**src/rtl/mem_port_arbiter_if.sv**
```systemverilog
// Bus bundle between the core (ibus/dbus masters), the arbiter and the shared
// 64-bit memory port. The arbiter uses the slave view; the surrounding core and
// memory use the master view.
interface mem_port_arbiter_if;
    // Instruction-fetch bus
    logic        ibus_ena;
    logic [63:0] ibus_addr;
    logic        ibus_valid1;
    logic        ibus_valid2;
    logic [31:0] ibus_rdata1;
    logic [31:0] ibus_rdata2;
    // Data bus
    logic        dbus_ena;
    logic [7:0]  dbus_wea;
    logic [2:0]  dbus_rlen;
    logic [63:0] dbus_addr;
    logic [63:0] dbus_wdata;
    logic [63:0] dbus_rdata;
    logic        dbus_stall;
    // Downstream memory port
    logic        mem_req;
    logic        mem_gnt;
    logic [63:0] mem_addr;
    logic [7:0]  mem_wea;
    logic [2:0]  mem_rlen;
    logic [63:0] mem_wdata;
    logic        mem_rvalid;
    logic [63:0] mem_rdata;

    modport slave (
        input  ibus_ena, ibus_addr,
        output ibus_valid1, ibus_valid2, ibus_rdata1, ibus_rdata2,
        input  dbus_ena, dbus_wea, dbus_rlen, dbus_addr, dbus_wdata,
        output dbus_rdata, dbus_stall,
        output mem_req, mem_addr, mem_wea, mem_rlen, mem_wdata,
        input  mem_gnt, mem_rvalid, mem_rdata
    );

    modport master (
        output ibus_ena, ibus_addr,
        input  ibus_valid1, ibus_valid2, ibus_rdata1, ibus_rdata2,
        output dbus_ena, dbus_wea, dbus_rlen, dbus_addr, dbus_wdata,
        input  dbus_rdata, dbus_stall,
        input  mem_req, mem_addr, mem_wea, mem_rlen, mem_wdata,
        output mem_gnt, mem_rvalid, mem_rdata
    );
endinterface

```
**src/rtl/mem_port_arbiter.sv**
```systemverilog
// Shares one 64-bit memory port between instruction fetch and data accesses.
// One transaction is outstanding at a time; dbus wins ties, but after
// MAX_D_STREAK consecutive dbus grants with a fetch waiting, the fetch goes next.
module mem_port_arbiter #(
    parameter int MAX_D_STREAK = 4
) (
    input  logic              clk,
    input  logic              resetn,
    mem_port_arbiter_if.slave bus
);
    localparam int STREAK_W = (MAX_D_STREAK < 1) ? 1 : $clog2(MAX_D_STREAK + 1);
    localparam logic [STREAK_W-1:0] STREAK_MAX = STREAK_W'(MAX_D_STREAK);

    localparam logic [2:0] ST_IDLE   = 3'd0;
    localparam logic [2:0] ST_I_REQ  = 3'd1;
    localparam logic [2:0] ST_I_WAIT = 3'd2;
    localparam logic [2:0] ST_D_REQ  = 3'd3;
    localparam logic [2:0] ST_D_WAIT = 3'd4;

    logic [2:0]          state_r;
    logic [2:0]          state_nxt_s;
    logic                mem_req_r;
    logic [STREAK_W-1:0] d_streak_r;
    logic [63:0]         req_addr_r;
    logic [7:0]          req_wea_r;
    logic [2:0]          req_rlen_r;
    logic [63:0]         req_wdata_r;
    logic                fetch_hi_r;

    logic grant_d_s;
    logic grant_i_s;
    logic streak_full_s;
    logic fetch_match_s;
    logic rsp_hit_s;
    logic d_done_s;

    assign streak_full_s = (d_streak_r == STREAK_MAX);
    // The fetch is still wanted only if the core asks for the very word it was issued for.
    assign fetch_match_s = (bus.ibus_addr == {req_addr_r[63:3], fetch_hi_r, 2'b00});
    assign rsp_hit_s     = (state_r == ST_I_WAIT) & bus.mem_rvalid & bus.ibus_ena & fetch_match_s;
    assign d_done_s      = (state_r == ST_D_WAIT) & bus.mem_rvalid;

    // Arbitration decision taken in IDLE: dbus first unless the fetch has waited long enough
    always_comb begin
        grant_d_s = 1'b0;
        grant_i_s = 1'b0;
        if (state_r == ST_IDLE) begin
            if (bus.dbus_ena && !(bus.ibus_ena && streak_full_s)) begin
                grant_d_s = 1'b1;
            end else if (bus.ibus_ena) begin
                grant_i_s = 1'b1;
            end else begin
                grant_d_s = 1'b0;
                grant_i_s = 1'b0;
            end
        end else begin
            grant_d_s = 1'b0;
            grant_i_s = 1'b0;
        end
    end

    // Sequencer next state: request until granted, then wait for the response
    always_comb begin
        state_nxt_s = state_r;
        case (state_r)
            ST_IDLE: begin
                if (grant_d_s) begin
                    state_nxt_s = ST_D_REQ;
                end else if (grant_i_s) begin
                    state_nxt_s = ST_I_REQ;
                end else begin
                    state_nxt_s = ST_IDLE;
                end
            end
            ST_I_REQ: begin
                if (bus.mem_gnt) begin
                    state_nxt_s = ST_I_WAIT;
                end else begin
                    state_nxt_s = ST_I_REQ;
                end
            end
            ST_I_WAIT: begin
                if (bus.mem_rvalid) begin
                    state_nxt_s = ST_IDLE;
                end else begin
                    state_nxt_s = ST_I_WAIT;
                end
            end
            ST_D_REQ: begin
                if (bus.mem_gnt) begin
                    state_nxt_s = ST_D_WAIT;
                end else begin
                    state_nxt_s = ST_D_REQ;
                end
            end
            ST_D_WAIT: begin
                if (bus.mem_rvalid) begin
                    state_nxt_s = ST_IDLE;
                end else begin
                    state_nxt_s = ST_D_WAIT;
                end
            end
            default: state_nxt_s = ST_IDLE;
        endcase
    end

    // State register and flopped request strobe
    always_ff @(posedge clk or negedge resetn) begin
        if (!resetn) begin
            state_r   <= ST_IDLE;
            mem_req_r <= 1'b0;
        end else begin
            state_r   <= state_nxt_s;
            mem_req_r <= (state_nxt_s == ST_I_REQ) || (state_nxt_s == ST_D_REQ);
        end
    end

    // Capture the winning request when leaving IDLE; fetches go out 8-byte aligned
    always_ff @(posedge clk or negedge resetn) begin
        if (!resetn) begin
            req_addr_r  <= 64'h0;
            req_wea_r   <= 8'h00;
            req_rlen_r  <= 3'd0;
            req_wdata_r <= 64'h0;
            fetch_hi_r  <= 1'b0;
        end else if (grant_d_s) begin
            req_addr_r  <= bus.dbus_addr;
            req_wea_r   <= bus.dbus_wea;
            req_rlen_r  <= bus.dbus_rlen;
            req_wdata_r <= bus.dbus_wdata;
            fetch_hi_r  <= 1'b0;
        end else if (grant_i_s) begin
            req_addr_r  <= {bus.ibus_addr[63:3], 3'b000};
            req_wea_r   <= 8'h00;
            req_rlen_r  <= 3'd7;
            req_wdata_r <= 64'h0;
            fetch_hi_r  <= bus.ibus_addr[2];
        end
    end

    // Count dbus wins over a waiting fetch; any fetch grant clears the count
    always_ff @(posedge clk or negedge resetn) begin
        if (!resetn) begin
            d_streak_r <= '0;
        end else if (grant_i_s) begin
            d_streak_r <= '0;
        end else if (grant_d_s && bus.ibus_ena && !streak_full_s) begin
            d_streak_r <= d_streak_r + STREAK_W'(1);
        end
    end

    assign bus.mem_req     = mem_req_r;
    assign bus.mem_addr    = req_addr_r;
    assign bus.mem_wea     = req_wea_r;
    assign bus.mem_rlen    = req_rlen_r;
    assign bus.mem_wdata   = req_wdata_r;

    assign bus.ibus_valid1 = rsp_hit_s;
    assign bus.ibus_valid2 = rsp_hit_s & ~fetch_hi_r;
    assign bus.ibus_rdata1 = !rsp_hit_s ? 32'h0 :
                             (fetch_hi_r ? bus.mem_rdata[63:32] : bus.mem_rdata[31:0]);
    assign bus.ibus_rdata2 = (rsp_hit_s & ~fetch_hi_r) ? bus.mem_rdata[63:32] : 32'h0;

    assign bus.dbus_stall  = bus.dbus_ena & ~d_done_s;
    assign bus.dbus_rdata  = d_done_s ? bus.mem_rdata : 64'h0;
endmodule

```
**src/flat_wrapper.sv**
```systemverilog
// flat-port wrapper written by rule: the top's interface ports become plain ports
module mem_port_arbiter_flat 
#(
    parameter int MAX_D_STREAK = 4
)
  (clk, resetn, bus_ibus_ena, bus_ibus_addr, bus_ibus_valid1, bus_ibus_valid2, bus_ibus_rdata1, bus_ibus_rdata2, bus_dbus_ena, bus_dbus_wea, bus_dbus_rlen, bus_dbus_addr, bus_dbus_wdata, bus_dbus_rdata, bus_dbus_stall, bus_mem_req, bus_mem_addr, bus_mem_wea, bus_mem_rlen, bus_mem_wdata, bus_mem_gnt, bus_mem_rvalid, bus_mem_rdata);
  mem_port_arbiter_if bus_i ();
  input  logic clk;
  input  logic resetn;
  input wire logic [$bits(bus_i.ibus_ena)-1:0] bus_ibus_ena;
  input wire logic [$bits(bus_i.ibus_addr)-1:0] bus_ibus_addr;
  output wire logic [$bits(bus_i.ibus_valid1)-1:0] bus_ibus_valid1;
  output wire logic [$bits(bus_i.ibus_valid2)-1:0] bus_ibus_valid2;
  output wire logic [$bits(bus_i.ibus_rdata1)-1:0] bus_ibus_rdata1;
  output wire logic [$bits(bus_i.ibus_rdata2)-1:0] bus_ibus_rdata2;
  input wire logic [$bits(bus_i.dbus_ena)-1:0] bus_dbus_ena;
  input wire logic [$bits(bus_i.dbus_wea)-1:0] bus_dbus_wea;
  input wire logic [$bits(bus_i.dbus_rlen)-1:0] bus_dbus_rlen;
  input wire logic [$bits(bus_i.dbus_addr)-1:0] bus_dbus_addr;
  input wire logic [$bits(bus_i.dbus_wdata)-1:0] bus_dbus_wdata;
  output wire logic [$bits(bus_i.dbus_rdata)-1:0] bus_dbus_rdata;
  output wire logic [$bits(bus_i.dbus_stall)-1:0] bus_dbus_stall;
  output wire logic [$bits(bus_i.mem_req)-1:0] bus_mem_req;
  output wire logic [$bits(bus_i.mem_addr)-1:0] bus_mem_addr;
  output wire logic [$bits(bus_i.mem_wea)-1:0] bus_mem_wea;
  output wire logic [$bits(bus_i.mem_rlen)-1:0] bus_mem_rlen;
  output wire logic [$bits(bus_i.mem_wdata)-1:0] bus_mem_wdata;
  input wire logic [$bits(bus_i.mem_gnt)-1:0] bus_mem_gnt;
  input wire logic [$bits(bus_i.mem_rvalid)-1:0] bus_mem_rvalid;
  input wire logic [$bits(bus_i.mem_rdata)-1:0] bus_mem_rdata;
  assign bus_i.ibus_ena = bus_ibus_ena;
  assign bus_i.ibus_addr = bus_ibus_addr;
  assign bus_ibus_valid1 = bus_i.ibus_valid1;
  assign bus_ibus_valid2 = bus_i.ibus_valid2;
  assign bus_ibus_rdata1 = bus_i.ibus_rdata1;
  assign bus_ibus_rdata2 = bus_i.ibus_rdata2;
  assign bus_i.dbus_ena = bus_dbus_ena;
  assign bus_i.dbus_wea = bus_dbus_wea;
  assign bus_i.dbus_rlen = bus_dbus_rlen;
  assign bus_i.dbus_addr = bus_dbus_addr;
  assign bus_i.dbus_wdata = bus_dbus_wdata;
  assign bus_dbus_rdata = bus_i.dbus_rdata;
  assign bus_dbus_stall = bus_i.dbus_stall;
  assign bus_mem_req = bus_i.mem_req;
  assign bus_mem_addr = bus_i.mem_addr;
  assign bus_mem_wea = bus_i.mem_wea;
  assign bus_mem_rlen = bus_i.mem_rlen;
  assign bus_mem_wdata = bus_i.mem_wdata;
  assign bus_i.mem_gnt = bus_mem_gnt;
  assign bus_i.mem_rvalid = bus_mem_rvalid;
  assign bus_i.mem_rdata = bus_mem_rdata;
  mem_port_arbiter #(.MAX_D_STREAK(MAX_D_STREAK)) u_core (.clk(clk), .resetn(resetn), .bus(bus_i));
endmodule
```
**config.mk**
```make
export PLATFORM = ihp-sg13g2
export DESIGN_NAME = mem_port_arbiter_flat
export DESIGN_NICKNAME = d
export VERILOG_FILES = /design/src/rtl/mem_port_arbiter_if.sv /design/src/rtl/mem_port_arbiter.sv /design/src/flat_wrapper.sv
export SDC_FILE = /design/constraint.sdc
export NUM_CORES = 1
export LEC_CHECK = 0
export ABC_AREA = 1
export ABC_CLOCK_PERIOD_IN_PS = 3450
export BUFFER_PORTS_ARGS = -buffer_cell sg13g2_buf_2
export CORE_MARGIN = 22
export CORE_UTILIZATION = 45
export CTS_CLUSTER_DIAMETER = 150
export DETAILED_ROUTE_END_ITERATION = 12
export PLACE_DENSITY = 0.83
export SLEW_MARGIN = 20
export SYNTH_ARGS = -nofsm -noshare
export SYNTH_HDL_FRONTEND = slang
export SYNTH_SLANG_ARGS = --single-unit
```
**constraint.sdc**
```tcl
create_clock -name clk -period 3.45 [get_ports clk]
set_clock_uncertainty 0.05 [all_clocks]
set_input_delay 0.1725 -clock clk [delete_from_list [all_inputs] [get_ports clk]]
set_output_delay 0.1725 -clock clk [all_outputs]
set_load 0.005 [all_outputs]
```
==> results.md, run 1 <==
* Status: finished with violations
* Failing checks: max-fanout violations
* Share of cells above drive strength 1 at 33.51%
* Flop pwr share at 44.4%
* WS Path Type: in2out
* Synth Flop Type: dfrbpq_1
* CTS Buffer Depth at 3
* Slew margin rel. at 83.81%
* Syn-to-layout area delta at 65.25%
* Worst-path maximum fanout at 8
* IO Count at 544
* Initial Util at 45.38%
* Metal2 wire length at 33810 um
* Endpoints failing setup at 0
* Root buffer cell: buf_8
* CTS buffer count at 49
* Postcts setup bufs at 0
* CTS tree: done
* Yosys top cell by area: dfrbpq_1
* Vias per cell at 6.085
* Sw Pwr at 2605 uW
* R2R Path Start: u_core.state_r[0]
* Crit end category: output port
* Die width at 226.7 um
* Cts hold-fix bufs at 202
* Die footprint at 51380 um2
* Worst Max-Slew Pin Slew at 0.4060 ns
* Hold WC Path Type: in2reg
* Synth cell types at 28
* Dpl hpwl at 44980 um
* R2R Path End: u_core.bus.mem_addr[45]
* Well-Tap Cells at 0
* Num rows at 48
* IO Port Bufs at 543
* Clk sinks at 146
* Wire length on Metal4 at 6725 um
* Combinational power share at 31.8%
* Synthesized area at 15020 um2
* Post-route DRC at 0
* Total gr overflow at 0
* Hold Path End: u_core.bus.mem_addr[27]
* Number of buffers and inverters on the critical path at 5
* Skew-Pair Late Insertion Delay at 0.37 ns
* Fin Hold WS at 0.01990 ns
* Clock share of power at 23.8%
* Clk pin slew, worst setup/hold paths at 0.02 ns
* Pre-antenna DRT Iters at 4
* GPL Wtd Cong at 0.6638
* Top-area cell type share of the netlist area at 47.63%
* Crit start category: input port
* Critical-path top delay cell: dlygate4sd3_1
* Synth Warn # at 1
* Reg2reg setup slack at 1.02 ns
* DRT Wirelength at 67770 um
* Die height at 226.7 um
* # diodes at 0
* Seq/Total Area, Yosys at 47.63%
* Pins over their fanout limit at 1
* Number of DRC markers in iteration 0 at 1199
* DR WL Metal3 at 27170 um
* Req. time, crit path at 3.23 ns
* Largest net degree at the start of global routing at 17
* Worst EP arrival at 2.29 ns
* Synthesized net count at 1327
* Worst vdd ir at 6.500 mV
* Vias in the first global route at 11110
* RSZ-0062 raised after global routing: false
* Hold depth at 3
* Worst path depth at 13
* All-Layer GR Usage at 16.73%
* Setup TNS at 0 ns
* H-tree Lvls at 5
* Power per cell area at 349.5 nW/um2
* Final Total Pwr at 8673 uW
* Via count at 11610
* Mean Syn Cell Area at 14.25 um2
* Slew Viols, Final at 0
* Period utilisation layout at 72.97%
* Core area at 33090 um2
* Post-CTS Resized at 0
* Int Power at 6067 uW
* Synth area leaders: dfrbpq_1 (48%), o21ai_1 (8.8%), inv_1 (6.8%)
* Sw Ratio at 30.04%
* Max-cap check violation count at 0
* CP cell instances: dlygate4sd3_1 -> buf_2 -> xor2_1 -> nor2_1 -> nand2_1 -> nor2_1 -> nand2_1 -> nor2_2 -> nand3_1 -> buf_2 -> buf_1 -> nor2b_2 -> buf_2
* Fin crit period at 2.517 ns
* Worst path top cell family by delay: simple AND/OR/NAND/NOR gates
* Layout net count at 2168
* Crit-path most repeated cell: buf_2
* CP max stage delay at 0.38 ns
* Fmax at 397.2 MHz
* Final-report hold violation count at 0
* Detail Route Antenna Nets at 0
* Routed len/inst at 35.54 um
* LEAKAGE at 0.7931 uW
* FF+latch count, synth at 146
* Initial antenna violation count at 0
* Worst hold path startpoint: bus_ibus_addr[27]
* First-pass GRT wire length at 94580 um
* FF-to-FF path depth at 9
* Gate Count Post-Synth at 1054
==> final cells by class <==
type                       count  area (um2)
clock buffer                  49        1504
fill                        1286        8277
sequential                   146        7152
inverter                     193        1063
timing repair buffer         851        8996
clock inverter                14       76.20
multi-input combinational    654        6026
==> worst max-delay path by stage <==
stage | from | to
final | bus_ibus_addr[18] | bus_ibus_rdata2[16]
after global routing | u_core.bus.mem_addr[18] | bus_ibus_rdata2[16]
after CTS | bus_ibus_addr[18] | bus_ibus_rdata2[16]
after detailed placement | bus_ibus_addr[18] | bus_ibus_rdata2[16]
after global placement | bus_ibus_addr[18] | bus_ibus_rdata2[19]
after floorplan | u_core.state_r[0] | bus_ibus_rdata2[10]
==> per-stage QoR <==
stage	area [um2]	utilization (%)	instances	setup WS (ns)
final	24820	74.99	1907	0.9326
after global routing	24820	74.99	1907	0.7350
after CTS	24820	74.99	1907	0.9028
after detailed placement	19940	60.25	1642	1.316
after global placement	19940	60.25	1642	1.359
after floorplan	15020	-	1054	2.215
==> cell families (layout without fill, tap and decap cells) <==
kind of cell | count (synthesis) | in the layout | synth area share, %
and+or+nand+nor | 364 | 364 | 20.13
buffers and inverters | 254 | 1107 | 12.25
AOI/OAI and AO/OA | 245 | 245 | 15.63
DFF | 146 | 146 | 47.63
xor gates and xnor gates | 45 | 45 | 4.350
==> synth_stat cells, types with 4 or more instances <==
cell      instances
xor2_1           45
a21oi_1          33
buf_4            16
nand2_1         131
a22oi_1          64
dfrbpq_1        146
inv_1           188
nand3_1           4
nand2b_1          6
buf_8             4
o21ai_1         145
nor2_1          105
buf_2            21
nor3_1           34
nor2_2            7
nand2_2           4
nor2b_1          37
inv_2             4
buf_1            17
nor2b_2          29
==> power by group through the flow <==
stage	sequential, uW	combinational (uW)	clock [uW]
after global routing	3890	2960	2140
final	3850	2760	2060
after detailed placement	3780	2260	0
after floorplan	3730	1130	0
after global placement	3760	2180	0
after CTS	3780	2550	2020
==> state kept, by name, summed over array words and instances, names as in the netlist <==
signal / cells
u_core.bus.mem_addr: 64
u_core.bus.mem_wdata: 64
u_core.bus.mem_wea: 8
u_core.bus.mem_rlen: 3
u_core.d_streak_r: 3
u_core.state_r: 3
u_core.fetch_hi_r: 1
==> layout by cell type, fill, tap and decap left out <==
cell / instances
xor2_1: 45
buf_16: 16
dlygate4sd3_1: 202
nand3_1: 4
nand2_2: 4
inv_4: 1
a21o_1: 3
buf_8: 33
buf_1: 105
nor2_1: 105
nor2b_1: 37
dfrbpq_1: 146
buf_2: 544
nor2b_2: 29
inv_2: 4
o21ai_1: 145
nor2_2: 7
nor4_1: 1
nand2b_1: 6
nor3_1: 34
a22oi_1: 64
a21oi_1: 33
nand4_1: 2
inv_1: 202
nand2_1: 131
nand3b_1: 2
and3_1: 1
nor3_2: 1
==> tightest hold or removal path, cell delays in order <==
cell and delay (ns):
buf_2 0.07, a22oi_1 0.07, o21ai_1 0.05
==> routing by layer <==
metal   global-route usage (%)  vias to the layer above  part of all wire (%)
Metal5                       0                        -                 0.094
Metal4                   2.266                       13                   9.9
Metal3                   23.81                      897                    40
Metal2                   43.36                     5560                    50
Metal1                       -                     5135                     -
(Power assumes the default switching activity.)
==> run 2: changes to the inputs <==
--- a/config.mk
+++ b/config.mk
@@ -5,14 +5,14 @@
 export SDC_FILE = /design/constraint.sdc
 export NUM_CORES = 1
 export LEC_CHECK = 0
-export ABC_AREA = 1
-export ABC_CLOCK_PERIOD_IN_PS = 3450
+export ABC_AREA = 0
+export ABC_CLOCK_PERIOD_IN_PS = 2300
 export BUFFER_PORTS_ARGS = -buffer_cell sg13g2_buf_2
 export CORE_MARGIN = 22
-export CORE_UTILIZATION = 45
+export CORE_UTILIZATION = 43
 export CTS_CLUSTER_DIAMETER = 150
 export DETAILED_ROUTE_END_ITERATION = 12
-export PLACE_DENSITY = 0.83
+export PLACE_DENSITY = 0.81
 export SLEW_MARGIN = 20
 export SYNTH_ARGS = -nofsm -noshare
 export SYNTH_HDL_FRONTEND = slang
==> constraint.sdc (replaced) <==
create_clock -name clk -period 2.3 [get_ports clk]
set_clock_uncertainty 0.05 [all_clocks]
set_input_delay 0.115 -clock clk [delete_from_list [all_inputs] [get_ports clk]]
set_output_delay 0.115 -clock clk [all_outputs]
set_load 0.005 [all_outputs]
==> run 2 against run 1 <==
The flow still finishes with violations (max-fanout violations). Die area is 9.6% higher. Wire length is 5.2% higher. Synthesized cell count is 3.7% lower. Flip-flop and latch count stayed put. Register-to-register slack worse by 0.89 ns. Non-clock buffer count is 53 higher. Largest power group unchanged. Highest routed layer unchanged.
==> results.md, run 2 <==
* Status: finished with violations
* Failing checks: max-fanout violations
* Final-report hold violation count at 0
* Setup TNS at 0 ns
* Synth Warn # at 1
* Worst path top cell family by delay: buffers and inverters
* FF+latch count, synth at 146
* Layout net count at 2145
* LEAKAGE at 0.9444 uW
* Non-filler instance count after layout at 1884
* Syn-to-layout area delta at 61.40%
* IO Count at 544
* H-tree Lvls at 5
* # diodes at 0
* Worst-path maximum fanout at 7
* Worst hold path startpoint: bus_ibus_ena
* PnR worst setup slack at 0.01612 ns
* Slew margin rel. at 82.80%
* WS Path Type: reg2out
* Crit end category: output port
* Reg2reg setup slack at 0.13 ns
* Worst Max-Slew Pin Slew at 0.4314 ns
* Synth top cells by count: dfrbpq_1 (146), nand2_1 (128), o21ai_1 (90)
* Most common library cell in the layout ignoring fill and taps: buf_2
* Area taken by multi-input logic gates at 7212 um2
* Number of buffers and inverters on the critical path at 4
* Max-cap check violation count at 0
* Period utilisation layout at 99.30%
* IO Port Bufs at 543
* CP max stage delay at 0.26 ns
* Clk pin slew, worst setup/hold paths at 0.03 ns
* All-Layer GR Usage at 15.97%
* Gate Count Post-Synth at 1015
* Die height at 237.3 um
* DRT Wirelength at 71300 um
* Via count at 12100
* Fmax at 437.9 MHz
* Power per cell area at 514.9 nW/um2
* Fin crit period at 2.284 ns
* Die footprint at 56290 um2
* Crit start category: flop
* Synthesized area at 16060 um2
* Final Total Pwr at 13350 uW
* Critical-path top delay cell: nor4_2
* Post-route DRC at 0
* Vias in the first global route at 11560
* Number of DRC markers in iteration 0 at 1518
* Skew-Pair Late Insertion Delay at 0.37 ns
* Dpl hpwl at 46520 um
* Post-synthesis mux area share at 0%
* Req. time, crit path at 2.13 ns
* Initial Util at 44.04%
* CTS buffer count at 49
* CP cell instances: xor2_1 -> nor4_2 -> nand4_1 -> buf_2 -> buf_1 -> buf_2 -> nor4_1 -> buf_2
* Most frequent cells in the layout: buf_2 (569), dlygate4sd3_1 (205), dfrbpq_1 (143)
* Synth area leaders: dfrbpq_1 (45%), nand2_1 (5.8%), nor4_2 (5.7%)
* R2R Path Start: u_core.d_streak_r[0]
* Synth Flop Type: dfrbpq_1
* Crit-path most repeated cell: buf_2
* Hold depth at 5
* Endpoints failing setup at 0
* R2R Path End: u_core.bus.mem_addr[59]
* Hold WC Path Type: in2reg
* Clk sinks at 146
* Seq/Total Area, Yosys at 44.54%
* Synth cell types at 27
* Worst vdd ir at 10.09 mV
* Reg area at 7158 um2
* Hold Path End: u_core.d_streak_r[1]
* Largest family of logic cells by synthesized area: simple AND/OR/NAND/NOR gates
* Slew Viols, Final at 0
* Root buffer cell: buf_8
* Yosys top cell by area: dfrbpq_1
* Share of cells above drive strength 1 at 36.36%
* Routed len/inst at 37.85 um
* Detail Route Antenna Nets at 0
* CTS Buffer Depth at 3
* Dpl cells at 1615
* Die width at 237.3 um
* Core area at 36470 um2
* Post-synthesis compound-gate area fraction at 11.27%
* Pre-CTS setup slack at 0.4074 ns
* GPL Wtd Cong at 0.6431
* Well-Tap Cells at 0
* Pins over their fanout limit at 1
* Post-synthesis simple-gate area fraction at 27.58%
* Top-area cell type share of the netlist area at 44.54%
* Worst EP arrival at 2.12 ns
* Pre-antenna DRT Iters at 7
* Mean Syn Cell Area at 15.82 um2
* Largest net degree at the start of global routing at 17
* Vias per cell at 6.421
* Synthesized net count at 1288
* Initial antenna violation count at 0
* Worst path depth at 8
* Total gr overflow at 0
* FF-to-FF path depth at 9
* Num rows at 50
* XOR/XNOR Fraction of Synth Area at 5.423%
* Most frequent cell after synthesis: dfrbpq_1
* First-pass GRT wire length at 98140 um
* CTS tree: done
* Fillers at 1492
==> run 2: cell types whose count changed after synthesis, sizes merged, moves of 32 or more <==
cell and delta:
and2 +66, buf +37, inv -113, nand2b +36
nand3 +72, nor2 -110, nor3 -32, nor4 +76
o21ai -55
==> run 2: how the worst max path moves through the flow <==
stage	endpoint	slack [ns]	startpoint
global placement	bus_ibus_rdata1[24]	0.44	u_core.bus.mem_addr[16]
global route	bus_ibus_rdata2[13]	-0.02	u_core.bus.mem_addr[41]
detailed placement	bus_ibus_rdata1[19]	0.41	bus_mem_rvalid
floorplan	bus_ibus_rdata1[0]	1.02	u_core.bus.mem_addr[19]
CTS	bus_ibus_rdata1[19]	0.02	u_core.fetch_hi_r
finish	bus_ibus_rdata2[13]	0.02	u_core.bus.mem_addr[41]
==> run 2: logic make-up after synthesis <==
family	after synthesis
and+or+nand+nor	444
AOI/OAI and AO/OA	187
buffers and inverters	178
DFF	146
xor gates and xnor gates	60
==> run 2: final cells by class <==
class	count	area share, %
multi-input combinational	691	27.82
clock buffer	49	5.802
timing repair buffer	904	36.79
sequential	146	27.61
inverter	80	1.680
clock inverter	14	0.2940
==> run 2: report_power, final <==
part	internal, uW	switching (uW)	total (uW)
clock network	2080	980	3060
registers	5170	668	5840
logic	2050	2390	4440
==> run 2: worst register-to-register path, stage delays in order (launching register included) <==
cell and delay, ns:
dfrbpq_1 0.22, or2_1 0.13, o21ai_1 0.31, and2_1 0.29, buf_4 0.18, buf_2 0.13, buf_1 0.18, a22oi_1 0.09
dlygate4sd3_1 0.41, nand2_1 0.06
==> run 2: layer usage <==
metal | wire, um | GRT usage (%) | part of all wire (%) | vias to the layer above
Metal1 | - | - | - | 5286
Metal2 | 34010 | 40.17 | 48 | 5780
Metal3 | 28700 | 22.11 | 40 | 1002
Metal4 | 8337 | 3.881 | 12 | 30
Metal5 | 259 | 0.1745 | 0.36 | -
==> run 2: timing repair <==
action,4_1_cts,5_1_grt
resized for setup,0,43
hold endpoints to repair,147,0
setup endpoints to repair,0,76
hold buffers,205,0
setup buffers,0,1
==> run 2: per-stage QoR <==
stage,hold WS [ns],cell area (um2),utilization [%]
2_1_floorplan,0.1460,16060,-
3_3_place_gp,0.2250,20790,57.02
3_5_place_dp,0.2303,20790,57.02
4_1_cts,0.03195,25720,70.53
5_1_grt,0.06921,25920,71.08
6_report,0.06330,25920,71.08
==> run 3: changes to the inputs <==
--- a/config.mk
+++ b/config.mk
@@ -8,7 +8,7 @@
 export ABC_AREA = 0
 export ABC_CLOCK_PERIOD_IN_PS = 2300
 export BUFFER_PORTS_ARGS = -buffer_cell sg13g2_buf_2
-export CORE_MARGIN = 22
+export CAP_MARGIN = 10
 export CORE_UTILIZATION = 43
 export CTS_CLUSTER_DIAMETER = 150
 export DETAILED_ROUTE_END_ITERATION = 12
==> run 3 against run 2 <==
The run still ends with max-fanout violations unresolved. Via count increased by 1.5%. Worst hold slack lost 0.027 ns. Core utilization rose by 0.18 points. Non-clock buffer count grew 6. Register-to-register slack hardly changed. Flip-flop and latch count unchanged. Maximum frequency rose by 2.6%. Die area is 7.4% lower. Clock power is essentially flat. Critical path type unchanged.
==> results.md, run 3 (synthesis results as in run 2) <==
* Clk sinks at 146
* LEAKAGE at 0.9479 uW
* Flop pwr share at 43.7%
* Skew-Pair Late Insertion Delay at 0.37 ns
* Syn-to-layout area delta at 61.81%
* Post-route DRC at 0
* Crit end category: output port
* Non-filler instance count after layout at 1890
* RSZ-0062 raised after global routing: true
* All-Layer GR Usage at 16.78%
* Pre-CTS setup slack at 0.2943 ns
* Final Total Pwr at 13380 uW
* Initial antenna violation count at 0
* Period utilisation layout at 96.82%
* Vias per cell at 6.500
* Core area at 36470 um2
* Routed len/inst at 36.81 um
* H-tree Lvls at 5
* Fin crit period at 2.227 ns
* Dpl hpwl at 44330 um
* Worst vdd ir at 19.10 mV
* Die footprint at 52100 um2
* Slew margin rel. at 85.27%
* Clk pin slew, worst setup/hold paths at 0.03 ns
* Detail Route Antenna Nets at 0
* Status: finished with violations
* # diodes at 0
* Initial Util at 44.04%
* Fillers at 1442
* CTS buffer count at 49
* Failing checks: max-fanout violations
* DRT Wirelength at 69570 um
* GPL Wtd Cong at 0.6492
* CTS Buffer Depth at 3
* Worst Max-Slew Pin Slew at 0.3693 ns
* Slew Viols, Final at 0
* IO Count at 544
* Hold WC Path Type: in2reg
* Sw Ratio at 30.46%
* Vias in the first global route at 11790
* Fmax at 449.1 MHz
* Req. time, crit path at 2.13 ns
* Pins over their fanout limit at 1
* Num rows at 50
* Final-report hold violation count at 0
* First-pass GRT wire length at 97180 um
* Combinational power share at 33.2%
* Placed Area at 20810 um2
* Dpl cells at 1619
* Most common library cell in the layout ignoring fill and taps: buf_2
* Most frequent cells in the layout: buf_2 (556), dlygate4sd3_1 (206), dfrbpq_1 (143)
* WS Path Type: reg2out
* Endpoints failing setup at 0
* Number of DRC markers in iteration 0 at 1629
* Largest net degree at the start of global routing at 17
* Sw Pwr at 4074 uW
* Worst EP arrival at 2.06 ns
* Design area at 25990 um2
* Clock share of power at 23.1%
* CTS tree: done
* Die width at 228.3 um
* Power per cell area at 514.7 nW/um2
* Int Power at 9300 uW
* Max-cap check violation count at 0
* Layout net count at 2151
* Crit start category: flop
* IO Port Bufs at 543
* Total gr overflow at 0
* Worst-path maximum fanout at 7
* Share of cells above drive strength 1 at 35.87%
* Pre-antenna DRT Iters at 5
* Well-Tap Cells at 0
* Die height at 228.3 um
* Root buffer cell: buf_8
* Via count at 12290
* Setup TNS at 0 ns
* PnR worst setup slack at 0.07320 ns
[run 3: final cells by class]
cell class	instances	area (um2)	area share, %
Inverter	80	435.5	1.676
Sequential cell	146	7158	27.54
Multi-Input combinational cell	691	7200	27.70
Clock inverter	14	76.20	0.2932
Clock buffer	49	1504	5.788
Timing Repair Buffer	910	9615	37.00
[run 3: what timing repair did]
action                                 CTS  global route
setup buffers                            0             2
gates resized for setup                  6            39
hold buffers                           206             0
setup endpoints to repair               39            54
pin swaps                                6             7
endpoints found under the hold margin  147             0
[run 3: path summary, 6_finish.rpt]
kind | from | endpoint | slack, ns | cells after the start
setup / recovery | u_core.state_r[1] | bus_ibus_rdata1[8] | 0.07 | 9
hold / removal | bus_mem_rvalid | u_core.state_r[1] | 0.04 | 5
setup reg to reg | u_core.d_streak_r[0] | u_core.bus.mem_addr[19] | 0.13 | 9
hold reg to reg | u_core.bus.mem_wdata[9] | u_core.bus.mem_wdata[9] | 0.24 | 2
max in group asynchronous | resetn | u_core.bus.mem_addr[8] | 0.98 | 5
min in group asynchronous | resetn | u_core.bus.mem_wdata[34] | 0.32 | 2
[run 3: worst max-delay path: stages, from the launching register on]
cell and delay, ns:
dfrbpq_2 0.21, nor2b_2 0.13, nand4_1 0.17, nor4_2 0.20, nand4_1 0.26, buf_2 0.17
buf_4 0.11, buf_4 0.11, nor4_2 0.19, buf_2 0.13
[run 3: layer usage]
metal | vias up | track usage [%] | routed length, um
Metal1 | 5297 | - | -
Metal2 | 5940 | 42.26 | 33060
Metal3 | 1010 | 24.00 | 28690
Metal4 | 38 | 2.983 | 7599
Metal5 | - | 0.04709 | 219
[run 3: power by group through the flow]
stage / Combinational, uW / Clock (uW) / Sequential, uW
after floorplan: 1920 / 0 / 5630
after global placement: 3500 / 0 / 5730
after detailed placement: 3590 / 0 / 5760
after CTS: 4070 / 3040 / 5750
after global routing: 4750 / 3210 / 5920
final: 4440 / 3080 / 5850
[run 3: through the flow]
stage / util (%) / hold WS [ns]
after floorplan: - / 0.1460
after global placement: 57.07 / 0.2254
after detailed placement: 57.07 / 0.2315
after CTS: 70.69 / 0.02355
after global routing: 71.26 / 0.02209
final: 71.26 / 0.03642
